### config.mk
export PLATFORM = asap7
export DESIGN_NAME = nco_spi_regfile_flat
export DESIGN_NICKNAME = d
export VERILOG_FILES = /design/src/rtl/nco_spi_pkg.sv /design/src/rtl/nco_spi_regfile_if.sv /design/src/rtl/spi_sync_edge.sv /design/src/rtl/nco_spi_regfile.sv /design/src/flat_wrapper.sv
export SDC_FILE = /design/constraint.sdc
export NUM_CORES = 1
export LEC_CHECK = 0
export BUFFER_PORTS_ARGS = -buffer_cell BUFx2_ASAP7_75t_R
export CAP_MARGIN = 10
export CORE_MARGIN = 2.5
export CORE_UTILIZATION = 30
export CORNER = TC
export DETAILED_ROUTE_END_ITERATION = 10
export PLACE_DENSITY_LB_ADDON = 0.1
export REMOVE_ABC_BUFFERS = 1
export SLEW_MARGIN = 20
export SYNTH_ARGS = -nofsm -noshare
export SYNTH_HDL_FRONTEND = slang
export SYNTH_HIERARCHICAL = 1
export SYNTH_MINIMUM_KEEP_SIZE = 0
export SYNTH_SLANG_ARGS = --single-unit
### constraint.sdc
# times in ps, capacitances in fF
create_clock -name i_clock -period 820 [get_ports i_clock]
set_input_delay 0 -clock i_clock [delete_from_list [all_inputs] [get_ports i_clock]]
set_output_delay 0 -clock i_clock [all_outputs]
set_load 2 [all_outputs]
### src/rtl/nco_spi_pkg.sv
// Shared constants and FSM state type for the NCO tuning-word SPI register file.
package nco_spi_pkg;

   localparam int unsigned CMD_RW_BIT     = 7;
   localparam logic [6:0]  BROADCAST_ADDR = 7'h7F;
   localparam int unsigned CMD_BITS       = 8;

   typedef enum logic [1:0] {
      IDLE,
      CMD,
      DATA,
      DONE
   } state_t;

endpackage

### src/rtl/nco_spi_regfile_if.sv
// SPI pin bundle between an external master and the tuning-word register file.
interface nco_spi_regfile_if;
   logic i_SCLK;
   logic i_CS;
   logic i_MOSI;
   logic o_MISO;

   modport master (output i_SCLK, output i_CS, output i_MOSI, input o_MISO);
   modport slave  (input i_SCLK, input i_CS, input i_MOSI, output o_MISO);
endinterface

### src/rtl/spi_sync_edge.sv
// Two-flop synchroniser for one asynchronous pin, with one-cycle rise/fall pulses.
module spi_sync_edge #(
   parameter bit RESET_VAL = 1'b0
) (
   input  logic i_clock,
   input  logic i_reset,
   input  logic i_async,
   output logic o_level,
   output logic o_rise,
   output logic o_fall
);

   logic r_meta;
   logic r_sync;
   logic r_prev;

   always_ff @(posedge i_clock or posedge i_reset) begin
      if (i_reset) begin
         r_meta <= RESET_VAL;
         r_sync <= RESET_VAL;
         r_prev <= RESET_VAL;
      end else begin
         r_meta <= i_async;
         r_sync <= r_meta;
         r_prev <= r_sync;
      end
   end

   assign o_level = r_sync;
   assign o_rise  = r_sync & ~r_prev;
   assign o_fall  = ~r_sync & r_prev;

endmodule

### src/rtl/nco_spi_regfile.sv
// SPI slave holding NUM_CHANNELS double-buffered NCO tuning words; writes commit on CS rise
// only after a correctly sized frame.
module nco_spi_regfile
   import nco_spi_pkg::*;
#(
   parameter int unsigned NUM_CHANNELS = 4,
   parameter int unsigned DATA_WIDTH   = 32
) (
   input  logic                               i_clock,
   input  logic                               i_reset,
   nco_spi_regfile_if.slave                   io_spi,
   output logic [NUM_CHANNELS*DATA_WIDTH-1:0] o_tuning_words,
   output logic [NUM_CHANNELS-1:0]            o_update,
   output logic                               o_frame_error
);

   localparam int unsigned FRAME_BITS = CMD_BITS + DATA_WIDTH;
   localparam int unsigned CNT_W      = $clog2(FRAME_BITS + 1);
   localparam logic [CNT_W-1:0] LAST_CMD_BIT = CNT_W'(CMD_BITS - 1);
   localparam logic [CNT_W-1:0] LAST_BIT     = CNT_W'(FRAME_BITS - 1);

   logic w_sclk_rise, w_sclk_fall, w_cs_rise, w_cs_fall, w_mosi;
   logic w_unused_sclk_level, w_unused_cs_level, w_unused_mosi_rise, w_unused_mosi_fall;
   logic [CMD_BITS-1:0] w_cmd_next;
   logic                w_addr_valid;

   state_t                r_state;
   logic [CNT_W-1:0]      r_bit_cnt;
   logic [CMD_BITS-2:0]   r_cmd;
   logic [DATA_WIDTH-1:0] r_rx;
   logic [DATA_WIDTH-1:0] r_tx;
   logic                  r_is_read;
   logic [6:0]            r_addr;
   logic                  r_long;
   logic                  r_miso;
   logic [DATA_WIDTH-1:0] r_words [NUM_CHANNELS];
   logic [NUM_CHANNELS-1:0] r_update;
   logic                  r_frame_error;

   spi_sync_edge #(.RESET_VAL(1'b0)) u_sync_sclk (
      .i_clock (i_clock),
      .i_reset (i_reset),
      .i_async (io_spi.i_SCLK),
      .o_level (w_unused_sclk_level),
      .o_rise  (w_sclk_rise),
      .o_fall  (w_sclk_fall)
   );

   // CS resets high so an idle bus does not look like a frame start.
   spi_sync_edge #(.RESET_VAL(1'b1)) u_sync_cs (
      .i_clock (i_clock),
      .i_reset (i_reset),
      .i_async (io_spi.i_CS),
      .o_level (w_unused_cs_level),
      .o_rise  (w_cs_rise),
      .o_fall  (w_cs_fall)
   );

   spi_sync_edge #(.RESET_VAL(1'b0)) u_sync_mosi (
      .i_clock (i_clock),
      .i_reset (i_reset),
      .i_async (io_spi.i_MOSI),
      .o_level (w_mosi),
      .o_rise  (w_unused_mosi_rise),
      .o_fall  (w_unused_mosi_fall)
   );

   assign w_cmd_next   = {r_cmd, w_mosi};
   assign w_addr_valid = 32'(r_addr) < NUM_CHANNELS;

   always_ff @(posedge i_clock or posedge i_reset) begin
      if (i_reset) begin
         r_state       <= IDLE;
         r_bit_cnt     <= '0;
         r_cmd         <= '0;
         r_rx          <= '0;
         r_tx          <= '0;
         r_is_read     <= 1'b0;
         r_addr        <= '0;
         r_long        <= 1'b0;
         r_miso        <= 1'b0;
         r_update      <= '0;
         r_frame_error <= 1'b0;
         for (int i = 0; i < NUM_CHANNELS; i++) r_words[i] <= '0;
      end else begin
         r_update      <= '0;
         r_frame_error <= 1'b0;
         if (w_cs_fall) begin
            r_state   <= CMD;
            r_bit_cnt <= '0;
            r_cmd     <= '0;
            r_rx      <= '0;
            r_tx      <= '0;
            r_is_read <= 1'b0;
            r_addr    <= '0;
            r_long    <= 1'b0;
            r_miso    <= 1'b0;
         end else if (w_cs_rise) begin
            r_state <= IDLE;
            r_miso  <= 1'b0;
            case (r_state)
               CMD, DATA: r_frame_error <= 1'b1;
               DONE: begin
                  if (r_long || (r_is_read && r_addr == BROADCAST_ADDR)) begin
                     r_frame_error <= 1'b1;
                  end else if (!r_is_read) begin
                     if (r_addr == BROADCAST_ADDR) begin
                        for (int i = 0; i < NUM_CHANNELS; i++) r_words[i] <= r_rx;
                        r_update <= '1;
                     end else if (w_addr_valid) begin
                        for (int i = 0; i < NUM_CHANNELS; i++) begin
                           if (r_addr == 7'(i)) begin
                              r_words[i]  <= r_rx;
                              r_update[i] <= 1'b1;
                           end
                        end
                     end else begin
                        r_frame_error <= 1'b1;
                     end
                  end
               end
               default: ;
            endcase
         end else begin
            if (w_sclk_rise) begin
               case (r_state)
                  CMD: begin
                     r_cmd     <= w_cmd_next[CMD_BITS-2:0];
                     r_bit_cnt <= r_bit_cnt + 1'b1;
                     if (r_bit_cnt == LAST_CMD_BIT) begin
                        r_state   <= DATA;
                        r_is_read <= w_cmd_next[CMD_RW_BIT];
                        r_addr    <= w_cmd_next[6:0];
                        // Snapshot the word now so a concurrent commit cannot tear a read.
                        r_tx <= '0;
                        for (int i = 0; i < NUM_CHANNELS; i++) begin
                           if (w_cmd_next[6:0] == 7'(i)) r_tx <= r_words[i];
                        end
                     end
                  end
                  DATA: begin
                     r_rx      <= {r_rx[DATA_WIDTH-2:0], w_mosi};
                     r_bit_cnt <= r_bit_cnt + 1'b1;
                     if (r_bit_cnt == LAST_BIT) r_state <= DONE;
                  end
                  DONE: r_long <= 1'b1;
                  default: ;
               endcase
            end
            if (w_sclk_fall && r_state == DATA && r_is_read) begin
               r_miso <= r_tx[DATA_WIDTH-1];
               r_tx   <= {r_tx[DATA_WIDTH-2:0], 1'b0};
            end
         end
      end
   end

   for (genvar g = 0; g < NUM_CHANNELS; g++) begin : g_words
      assign o_tuning_words[g*DATA_WIDTH +: DATA_WIDTH] = r_words[g];
   end

   assign o_update      = r_update;
   assign o_frame_error = r_frame_error;
   assign io_spi.o_MISO = r_miso;

endmodule

### src/flat_wrapper.sv
// flat-port wrapper written by rule: the top's interface ports become plain ports
module nco_spi_regfile_flat import nco_spi_pkg::*;
#(
   parameter int unsigned NUM_CHANNELS = 4,
   parameter int unsigned DATA_WIDTH   = 32
)
  (i_clock, i_reset, o_tuning_words, o_update, o_frame_error, io_spi_i_SCLK, io_spi_i_CS, io_spi_i_MOSI, io_spi_o_MISO);
  nco_spi_regfile_if io_spi_i ();
  input  logic i_clock;
  input  logic i_reset;
  output logic [NUM_CHANNELS*DATA_WIDTH-1:0] o_tuning_words;
  output logic [NUM_CHANNELS-1:0] o_update;
  output logic o_frame_error;
  input wire logic [$bits(io_spi_i.i_SCLK)-1:0] io_spi_i_SCLK;
  input wire logic [$bits(io_spi_i.i_CS)-1:0] io_spi_i_CS;
  input wire logic [$bits(io_spi_i.i_MOSI)-1:0] io_spi_i_MOSI;
  output wire logic [$bits(io_spi_i.o_MISO)-1:0] io_spi_o_MISO;
  assign io_spi_i.i_SCLK = io_spi_i_SCLK;
  assign io_spi_i.i_CS = io_spi_i_CS;
  assign io_spi_i.i_MOSI = io_spi_i_MOSI;
  assign io_spi_o_MISO = io_spi_i.o_MISO;
  nco_spi_regfile #(.NUM_CHANNELS(NUM_CHANNELS), .DATA_WIDTH(DATA_WIDTH)) u_core (.i_clock(i_clock), .i_reset(i_reset), .io_spi(io_spi_i), .o_tuning_words(o_tuning_words), .o_update(o_update), .o_frame_error(o_frame_error));
endmodule
==> out/results.ini, run 1 <==
[status]
status = finished clean

[die]
die_w_um = 28.88
fp.coreArea_um2 = 559.4
start_util_pct = 30.58
die_height_um = 28.88
dieArea_um2 = 834.0
io_pins = 139
rows = 87

[critical_path]
timing.rr.end = u_core/o_tuning_words[82]$_DFFE_PP0P_
ff2ff_setup_slack_ps = 265
cp.arrival_ps = 617
crit_top_cell = BUFx3
path_delay_family = buffers and inverters
cp.required_ps = 882
critPathLaunch = u_core/u_sync_cs/o_level$_DFF_PP1_
cp-start-kind = register
cpPeakStageDelay_ps = 101
path_cells = INVx4 -> NOR2x1 -> BUFx3 -> INVx1 -> AND3x1 -> OA211x2 -> BUFx3 -> NAND2x1 -> OA21x2
critPathKind = reg2reg
critPathBufInv = 4
cp.depth = 9
cp_slowest_cell = OA211x2
r2r_cells = 9
crit_fanout = 46
timing.rr.start = u_core/u_sync_cs/o_level$_DFF_PP1_
end_kind = register

[final_layout]
nFillCells = 2875
area_growth_pct = 15.32
diodes = 0
drive_gt1_share_pct = 25.55
num-nets-final = 1506
final_cells = 1685

[global_routing]
m2_usage_pct = 14.83
globalRouteTotalUtil_pct = 6.177
grtUsagem3_pct = 12.39
grt_max_degree = 149
gr-max-usage-layer = M2
grt_overflow = 0
grt_pass1_wl_um = 6430
use_m4_pct = 1.724
grt_pass1_vias = 10160

[cts]
cts_buffers = 16
clock_path_buffers = 3
cts_root_buf = BUFx8
path_clk_slew_ps = 14
cts_tree = built
htreeDepth = 1
clkSinkCount = 230
post_cts.repair.setup_buffers = 0
clk_latency_ps = 86
cts_resized = 0

[sta]
clock-skew-final_ps = 8.498
fmax_mhz = 1801
tns_ps = 0
slew_violations = 0
setup_viol = 0
worstMarginPinSlew_ps = 232.6
slew_headroom_pct = 27.32
fin_crit_ps = 555.3
fin_crit_sh_pct = 67.72
hold_viol_final = 0
rsz0062_at_grt = no

[route]
first_iter_violations = 253
drt_wl_total_um = 4402
post-route-drc-count = 0
wl_m3_um = 2096
m2_length_um = 1872
viasPerCell = 6.888
m4_length_um = 316
ant_nets = 0
firstDrtPassIters = 4
wl_per_cell_um = 2.612
num_vias = 11610

[synthesis]
ys_warn_count = 36
avgSynthCellArea_um2 = 0.1438
netlist_area_um2 = 171.1
postSynthCellCount = 1190

[placed_design]
dp_cells = 1629
place_hpwl_um = 2899
gp_congestion = 0.5342
portBuffers = 138

[worst_hold_path]
hold_class = in2async

[power]
p_per_area_mw_per_mm2 = 2766
peakVddDrop_mv = 1.265
power_leakage_nw = 161.0

[run]
cap_violations = 0

==> worst max-delay path by stage <==
stage,to,slack (ps)
final,u_core/o_tuning_words[82]$_DFFE_PP0P_,265
after CTS,u_core/o_tuning_words[28]$_DFFE_PP0P_,262
after global placement,u_core/o_tuning_words[24]$_DFFE_PP0P_,278
after floorplan,u_core/io_spi.o_MISO$_DFFE_PP0P_,210
after detailed placement,u_core/o_tuning_words[24]$_DFFE_PP0P_,269
after global routing,u_core/o_tuning_words[82]$_DFFE_PP0P_,238
==> per-stage QoR <==
step	total power, mW	area, um^2	setup WS [ps]	utilization, %	hold WS, ps
6_report	0.5457	197.3	264.7	35.26	10.17
5_1_grt	0.5662	197.3	237.6	35.26	5.784
4_1_cts	0.5505	195.9	262.5	35.01	5.017
3_5_place_dp	0.2645	187.7	269.1	33.55	5.741
3_3_place_gp	0.2637	187.1	277.6	33.45	5.665
2_1_floorplan	0.2513	171.0	209.7	-	-16.04
==> cells in the final DEF (no fill, tap or decap), types with 6 or more instances in the layout <==
cell           n
DFFASRHQNx1  230
TIEHIx1      230
INVx1        187
NAND2x1      177
BUFx2        165
OA21x2       131
AO21x1        74
NOR2x1        71
OAI21x1       33
OR3x1         32
AO32x1        27
AO221x1       26
OA211x2       20
BUFx16f       14
AND2x2        10
AND3x1         9
BUFx8          6
AND4x1         6
BUFx3          6
==> final cells by class <==
cell class / count / area [um^2] / share of cell area, %
inverter: 193 / 8.646 / 4.383
multi-input combinational: 652 / 65.20 / 33.05
timing repair buffer: 178 / 14.67 / 7.435
tie: 230 / 10.06 / 5.100
clock buffer: 25 / 6.167 / 3.126
tap: 174 / 5.074 / 2.572
sequential: 230 / 87.19 / 44.20
clock inverter: 3 / 0.2624 / 0.1330
==> per-layer routing <==
metal,vias up,part of all wire [%]
M6,0,0
M2,6816,43
M1,4213,-
M5,2,2.6
M4,118,7.2
M7,-,0
M3,458,48
==> worst register-to-register path: stages, from the launching register on <==
cell and delay (ps):
DFFASRHQNx1 65, INVx4 12, NOR2x1 12, BUFx3 61, INVx1 95, AND3x1 44
OA211x2 102, BUFx3 74, NAND2x1 43, OA21x2 25
==> registers in the layout, summed over array words and instances, names as in the netlist, 2 cells and up <==
signal,count
u_core/r_state,2
u_core/o_tuning_words,128
u_core/o_update,4
u_core/r_bit_cnt,6
u_core/r_rx,32
u_core/r_tx,32
u_core/r_cmd,7
u_core/r_addr,7
==> power breakdown <==
| part | switching, mW | total, mW | internal (mW) |
|---|---|---|---|
| sequential | 0.00972 | 0.206 | 0.196 |
| clock | 0.126 | 0.283 | 0.157 |
| combinational | 0.0397 | 0.0566 | 0.0168 |
| total | 0.175 | 0.546 | 0.370 |
==> what timing repair did <==
action                                  in CTS  in global routing
hold endpoints to repair                    85                  0
hold buffers                                24                  0
endpoints found under the setup margin       0                  0
(Power assumes the default switching activity.)
==> run 2: changes to the inputs <==
==> constraint.sdc (replaced) <==
# times in ps, capacitances in fF
create_clock -name i_clock -period 510 [get_ports i_clock]
set_input_delay 0 -clock i_clock [delete_from_list [all_inputs] [get_ports i_clock]]
set_output_delay 0 -clock i_clock [all_outputs]
set_load 2 [all_outputs]
==> run 2 against run 1 <==
  * Clock skew shrank 0.089 ps
  * Sequential power up 61%
  * Register-to-register slack worse by 110 ps
  * Combinational power up 58%
  * Sequential share of layout area about the same
  * Fmax grew 56%
  * Routed wire length down 1.3%
  * Largest cell class unchanged
  * Via count decreased by 0.78%
  * Total power is 62% higher
  * First-iteration DRC count shrank 18%
==> out/results.ini, run 2 (synthesis gave the netlist of run 1 again) <==
[run]
cap_violations = 0  ; unchanged

[cts]
path_clk_slew_ps = 15  ; about the same
clk_latency_ps = 86  ; about the same
clock_path_buffers = 3  ; unchanged
cts_root_buf = BUFx8
clkSinkCount = 230  ; unchanged
htreeDepth = 1  ; unchanged
cts_tree = built
cts_buffers = 16  ; unchanged

[global_routing]
grt_pass1_vias = 10260  ; +1.0%
grt_pass1_wl_um = 6424  ; about the same
grt_max_degree = 92  ; -38%
globalRouteTotalUtil_pct = 6.141  ; -0.036 points
grt_overflow = 0  ; unchanged

[final_layout]
drive_gt1_share_pct = 25.69  ; +0.15 points
final_cells = 1688  ; +0.18%
nFillCells = 2848  ; -0.94%
utilization_pct = 35.30  ; +0.039 points
largest_reg_flops = 128  ; unchanged
diodes = 0  ; unchanged
design_area_um2 = 197.5  ; +0.11%
area_growth_pct = 15.44
num-nets-final = 1511  ; +0.33%
final_cell_mix = DFFASRHQNx1, TIEHIx1, INVx1, NAND2x1, BUFx2

[sta]
worstMarginPinSlew_ps = 189.8  ; -42.74 ps
fmax_mhz = 2813  ; +56%
clock-skew-final_ps = 8.409  ; -0.08943 ps
tns_ps = 0  ; unchanged
fin_crit_sh_pct = 69.70  ; +2.0 points
setup_ws_ps = 154.5  ; -110.2 ps
rsz0062_at_grt = no
slew_headroom_pct = 40.67  ; +13 points
slew_violations = 0  ; unchanged
setup_viol = 0  ; unchanged
fin_crit_ps = 355.5  ; -199.8 ps
hold_viol_final = 0  ; unchanged

[route]
num_vias = 11520  ; -0.78%
ant_nets = 0  ; unchanged
first_iter_violations = 207  ; -18%
wl_per_cell_um = 2.574  ; -1.5%
viasPerCell = 6.823  ; -0.95%
drt_wl_total_um = 4345  ; -1.3%
firstDrtPassIters = 4  ; unchanged
post-route-drc-count = 0  ; unchanged

[placed_design]
portBuffers = 138  ; unchanged
place_hpwl_um = 2933  ; +1.2%
gp_congestion = 0.5361  ; +0.36%
dp_slack_ps = 162.3  ; -106.9 ps
dp_cells = 1637  ; +0.49%
place_area_um2 = 188.8  ; +0.59%

[critical_path]
r2r_cells = 6  ; -3
cp-start-kind = register
cp.required_ps = 571  ; -311 ps
critPathKind = reg2reg
crit_fanout = 45  ; -2.2%
end_kind = register
cp.arrival_ps = 417  ; -201 ps

[power]
seq_power_share_pct = 37.6  ; -0.2 points
comb_power_share_pct = 10.1  ; -0.3 points
pwr-share-clk_pct = 52.3  ; +0.4 points
power.internal_mw = 0.6052  ; +63%
swShare_pct = 31.40  ; -0.74 points
peakVddDrop_mv = 2.052  ; +62%
p_per_area_mw_per_mm2 = 4468  ; +62%
power_leakage_nw = 161.6  ; +0.36%
p_sw_mw = 0.2771  ; +58%

[die]
io_pins = 139  ; unchanged
die_w_um = 28.88  ; unchanged
die_height_um = 28.88  ; unchanged
rows = 87  ; unchanged
dieArea_um2 = 834.0  ; unchanged
fp.coreArea_um2 = 559.4  ; unchanged
start_util_pct = 30.58  ; unchanged

[status]
status = finished clean

[worst_hold_path]
hold_class = in2async

==> run 2: cell types whose count changed in the layout (fill, tap and decap cells not counted) <==
cell and delta:
BUFx2 -2, INVx4 -1, BUFx6f +7, BUFx3 +1
BUFx12f -2, INVx5 -1, BUFx10 +2, BUFx24 -1
==> run 2: through the flow <==
stage,total power [mW],hold slack (ps)
3_3_place_gp,0.4248,5.599
5_1_grt,0.9142,4.626
4_1_cts,0.8915,5.018
3_5_place_dp,0.4257,5.589
6_report,0.8824,9.905
2_1_floorplan,0.4040,-16.04
==> run 2: worst max-delay path, stage by stage, from the launching register on <==
cell         delay [ps]
DFFASRHQNx1          68
INVx4                14
NOR2x1               15
BUFx3                53
AOI21x1              78
BUFx3                51
AO32x1               35
==> run 2: power by group through the flow <==
stage               logic, mW  registers, mW  clock network [mW]
detailed placement     0.0861          0.340                   0
floorplan              0.0671          0.337                   0
global placement       0.0852          0.340                   0
global route           0.0962          0.332               0.485
CTS                    0.0893          0.332               0.470
finish                 0.0894          0.332               0.461
==> run 2: worst paths after layout <==
| kind | startpoint | endpoint | slack, ps |
|---|---|---|---|
| setup / recovery | u_core/u_sync_cs/o_level$_DFF_PP1_ | u_core/r_tx[29]$_DFFE_PP0P_ | 155 |
| hold / removal | i_reset | u_core/u_sync_sclk/r_prev$_DFF_PP0_ | 10 |
| setup reg to reg | u_core/u_sync_cs/o_level$_DFF_PP1_ | u_core/r_tx[29]$_DFFE_PP0P_ | 155 |
| hold reg to reg | u_core/u_sync_sclk/r_meta$_DFF_PP0_ | u_core/u_sync_sclk/o_level$_DFF_PP0_ | 46 |
| max in group asynchronous | i_reset | u_core/o_tuning_words[31]$_DFFE_PP0P_ | 315 |
| min in group i_clock | io_spi_i_CS | u_core/u_sync_cs/r_meta$_DFF_PP1_ | 18 |
==> run 2: cell type report <==
class,count,area [um^2],share of cell area [%]
Multi-Input combinational cell,652,65.20,33.02
Tie cell,230,10.06,5.094
Inverter,193,8.646,4.378
Tap cell,174,5.074,2.569
Timing Repair Buffer,183,14.81,7.501
Sequential cell,230,87.19,44.15
Clock inverter,1,0.07290,0.03691
Clock buffer,25,6.430,3.256
==> run 2: repair_timing <==
action | in CTS | in global routing
gates resized for setup | 0 | 0
setup buffers | 0 | 0
hold endpoints to repair | 61 | 0
hold buffers | 24 | 0
==> run 2: routing by layer <==
metal  GRT usage, %  wire length (um)  share of wire (%)  vias up
M1                -                 -                  -     4221
M2            14.76              1834                 42     6773
M3            12.45              2123                 49      412
M4            1.553               277                6.4      109
M5            1.033               109                2.5        2
M6                0                 0                  0        0
M7                0                 0                  0        -
==> run 3: changes to the inputs <==
--- a/config.mk
+++ b/config.mk
@@ -5,6 +5,7 @@
 export SDC_FILE = /design/constraint.sdc
 export NUM_CORES = 1
 export LEC_CHECK = 0
+export ABC_AREA = 1
 export BUFFER_PORTS_ARGS = -buffer_cell BUFx2_ASAP7_75t_R
 export CAP_MARGIN = 10
 export CORE_MARGIN = 2.5
==> constraint.sdc (replaced) <==
# times in ps, capacitances in fF
create_clock -name i_clock -period 350 [get_ports i_clock]
set_input_delay 0 -clock i_clock [delete_from_list [all_inputs] [get_ports i_clock]]
set_output_delay 0 -clock i_clock [all_outputs]
set_load 2 [all_outputs]
==> run 3 against run 2 <==
  * Clock skew decreased by 1.3 ps
  * Final area increased by 25%
  * Core utilization increased by 0.91 points
  * Critical path type unchanged
  * Sequential share of layout area decreased by 8.8 points
  * Sequential power increased by 49%
  * Worst hold slack got worse by 1.8 ps
  * Sequential cell count unchanged
==> out/results.ini, run 3 <==
[run]
cap_violations = 0  ; unchanged

[global_routing]
globalRouteTotalUtil_pct = 7.240  ; +1.1 points
grt_overflow = 0  ; unchanged
grt_max_degree = 104  ; +13%
grt_pass1_wl_um = 8727  ; +36%
grt_pass1_vias = 12810  ; +25%

[power]
power.internal_mw = 0.9382  ; +55%
seq_power_share_pct = 33.0  ; -4.6 points
power_leakage_nw = 192.2  ; +19%
pwr-share-clk_pct = 45.3  ; -7.0 points
p_per_area_mw_per_mm2 = 6072  ; +36%
comb_power_share_pct = 21.8  ; +12 points
p_sw_mw = 0.5606  ; +100%
swShare_pct = 37.40  ; +6.0 points
peakVddDrop_mv = 3.147  ; +53%
totalPowerFinal_mw = 1.499  ; +70%

[sta]
clock-skew-final_ps = 7.093  ; -1.315 ps
fmax_mhz = 3015  ; +7.2%
slew_violations = 0  ; unchanged
worstMarginPinSlew_ps = 147.9  ; -41.98 ps
tns_ps = 0  ; unchanged
fin_crit_sh_pct = 94.76  ; +25 points
setup_viol = 0  ; unchanged
hold_viol_final = 0  ; unchanged
slew_headroom_pct = 53.79  ; +13 points
fin_crit_ps = 331.7  ; -23.82 ps
rsz0062_at_grt = no

[critical_path]
critPathLaunch = u_core/u_sync_cs/o_level$_DFF_PP1_
cp-start-kind = register
ff2ff_setup_slack_ps = 18  ; -136 ps
cp.required_ps = 417  ; -154 ps
critPathKind = reg2reg
timing.rr.end = u_core/r_bit_cnt[0]$_DFFE_PP0P_
r2r_cells = 9  ; +3
cp.arrival_ps = 399  ; -18 ps
end_kind = register
crit_path_end = u_core/r_bit_cnt[0]$_DFFE_PP0P_
timing.rr.start = u_core/u_sync_cs/o_level$_DFF_PP1_
crit_fanout = 7  ; -84%

[route]
firstDrtPassIters = 4  ; unchanged
post-route-drc-count = 0  ; unchanged
m2_length_um = 2573  ; +40%
ant_nets = 0  ; unchanged
wl_m3_um = 3044  ; +43%
viasPerCell = 6.781  ; -0.61%
wl_per_cell_um = 2.892  ; +12%
first_iter_violations = 255  ; +23%
m4_length_um = 385  ; +39%
num_vias = 14400  ; +25%
drt_wl_total_um = 6139  ; +41%

[final_layout]
nFillCells = 3500  ; +23%
drive_gt1_share_pct = 16.79  ; -8.9 points
design_area_um2 = 246.9  ; +25%
utilization_pct = 36.21  ; +0.91 points
area_growth_pct = 18.47
largest_reg_flops = 128  ; unchanged
num-nets-final = 1877  ; +24%
diodes = 0  ; unchanged
final_cell_mix = DFFASRHQNx1, TIEHIx1, INVx1, NOR2x1, BUFx2
final_cells = 2123  ; +26%

[synthesis]
avgSynthCellArea_um2 = 0.1408  ; -2.1%
postSynthCellCount = 1480  ; +24%
netlist_area_um2 = 208.4  ; +22%
ys_warn_count = 36  ; unchanged

[die]
die_height_um = 31.36  ; +8.6%
dieArea_um2 = 983.1  ; +18%
die_w_um = 31.36  ; +8.6%
io_pins = 139  ; unchanged
fp.coreArea_um2 = 681.6  ; +22%
start_util_pct = 30.57  ; about the same
rows = 96  ; +10%

[cts]
post_cts.repair.setup_buffers = 0  ; unchanged
clkSinkCount = 230  ; unchanged
cts_tree = built
clk_latency_ps = 86  ; about the same
cts_root_buf = BUFx8
path_clk_slew_ps = 16  ; about the same
cts_buffers = 16  ; unchanged
cts_resized = 0  ; unchanged
htreeDepth = 1  ; unchanged
clock_path_buffers = 3  ; unchanged

[placed_design]
gp_congestion = 0.5374  ; +0.24%
dp_cells = 2069  ; +26%
portBuffers = 138  ; unchanged
place_area_um2 = 237.7  ; +26%
place_hpwl_um = 4123  ; +41%

[status]
status = finished clean

[worst_hold_path]
hold_class = in2async

-- run 3: metrics by stage --
| stage | hold slack, ps | worst slack [ps] |
|---|---|---|
| after global routing | 4.583 | 1.381 |
| after CTS | 3.365 | 18.84 |
| final | 8.108 | 18.33 |
| after detailed placement | 5.669 | 19.41 |
| after floorplan | -16.04 | -742.7 |
| after global placement | 5.660 | 23.03 |
-- run 3: worst min path at each step --
stage / from / endpoint / depth (start not counted)
final: i_reset / u_core/u_sync_sclk/o_level$_DFF_PP0_ / 7
after global routing: i_reset / u_core/u_sync_sclk/r_meta$_DFF_PP0_ / 7
after CTS: i_reset / u_core/u_sync_sclk/r_meta$_DFF_PP0_ / 7
after detailed placement: io_spi_i_MOSI / u_core/u_sync_mosi/r_meta$_DFF_PP0_ / 1
after global placement: io_spi_i_MOSI / u_core/u_sync_mosi/r_meta$_DFF_PP0_ / 1
after floorplan: i_reset / u_core/u_sync_mosi/o_level$_DFF_PP0_ / 1
-- run 3: per-layer routing --
metal | vias up | share of wire [%] | GRT usage (%)
M1 | 5233 | - | -
M2 | 8524 | 42 | 17.12
M3 | 527 | 50 | 14.94
M4 | 112 | 6.3 | 1.806
M5 | 0 | 2.2 | 1.175
M6 | 0 | 0 | 0
M7 | - | 0 | 0
-- run 3: power groups by stage --
stage | registers [mW] | logic (mW) | clock network [mW]
6_report | 0.494 | 0.326 | 0.678
5_1_grt | 0.495 | 0.344 | 0.713
4_1_cts | 0.494 | 0.328 | 0.692
3_5_place_dp | 0.505 | 0.323 | 0
3_3_place_gp | 0.505 | 0.322 | 0
2_1_floorplan | 0.505 | 0.220 | 0
-- run 3: area by class of cell --
cell class,instances,area [um^2],area share (%)
Multi-Input combinational cell,907,102.4,41.48
Clock buffer,27,6.444,2.611
Inverter,237,10.66,4.318
Timing Repair Buffer,250,23.01,9.320
Sequential cell,230,87.19,35.32
Tie cell,230,10.06,4.075
Tap cell,241,7.028,2.847
Clock inverter,1,0.07290,0.02953
-- run 3: what timing repair did --
action | 4_1_cts | 5_1_grt
endpoints found under the setup margin | 0 | 0
endpoints found under the hold margin | 191 | 0
hold buffers | 24 | 0
-- run 3: critical path, cell delays in order (launching register included) --
cell	delay (ps)
DFFASRHQNx1	71
INVx4	13
NOR2x2	22
INVx2	29
NAND2x1	30
NAND2x1	27
NAND2x1	33
INVx1	41
OAI21x1	20
OA21x2	24
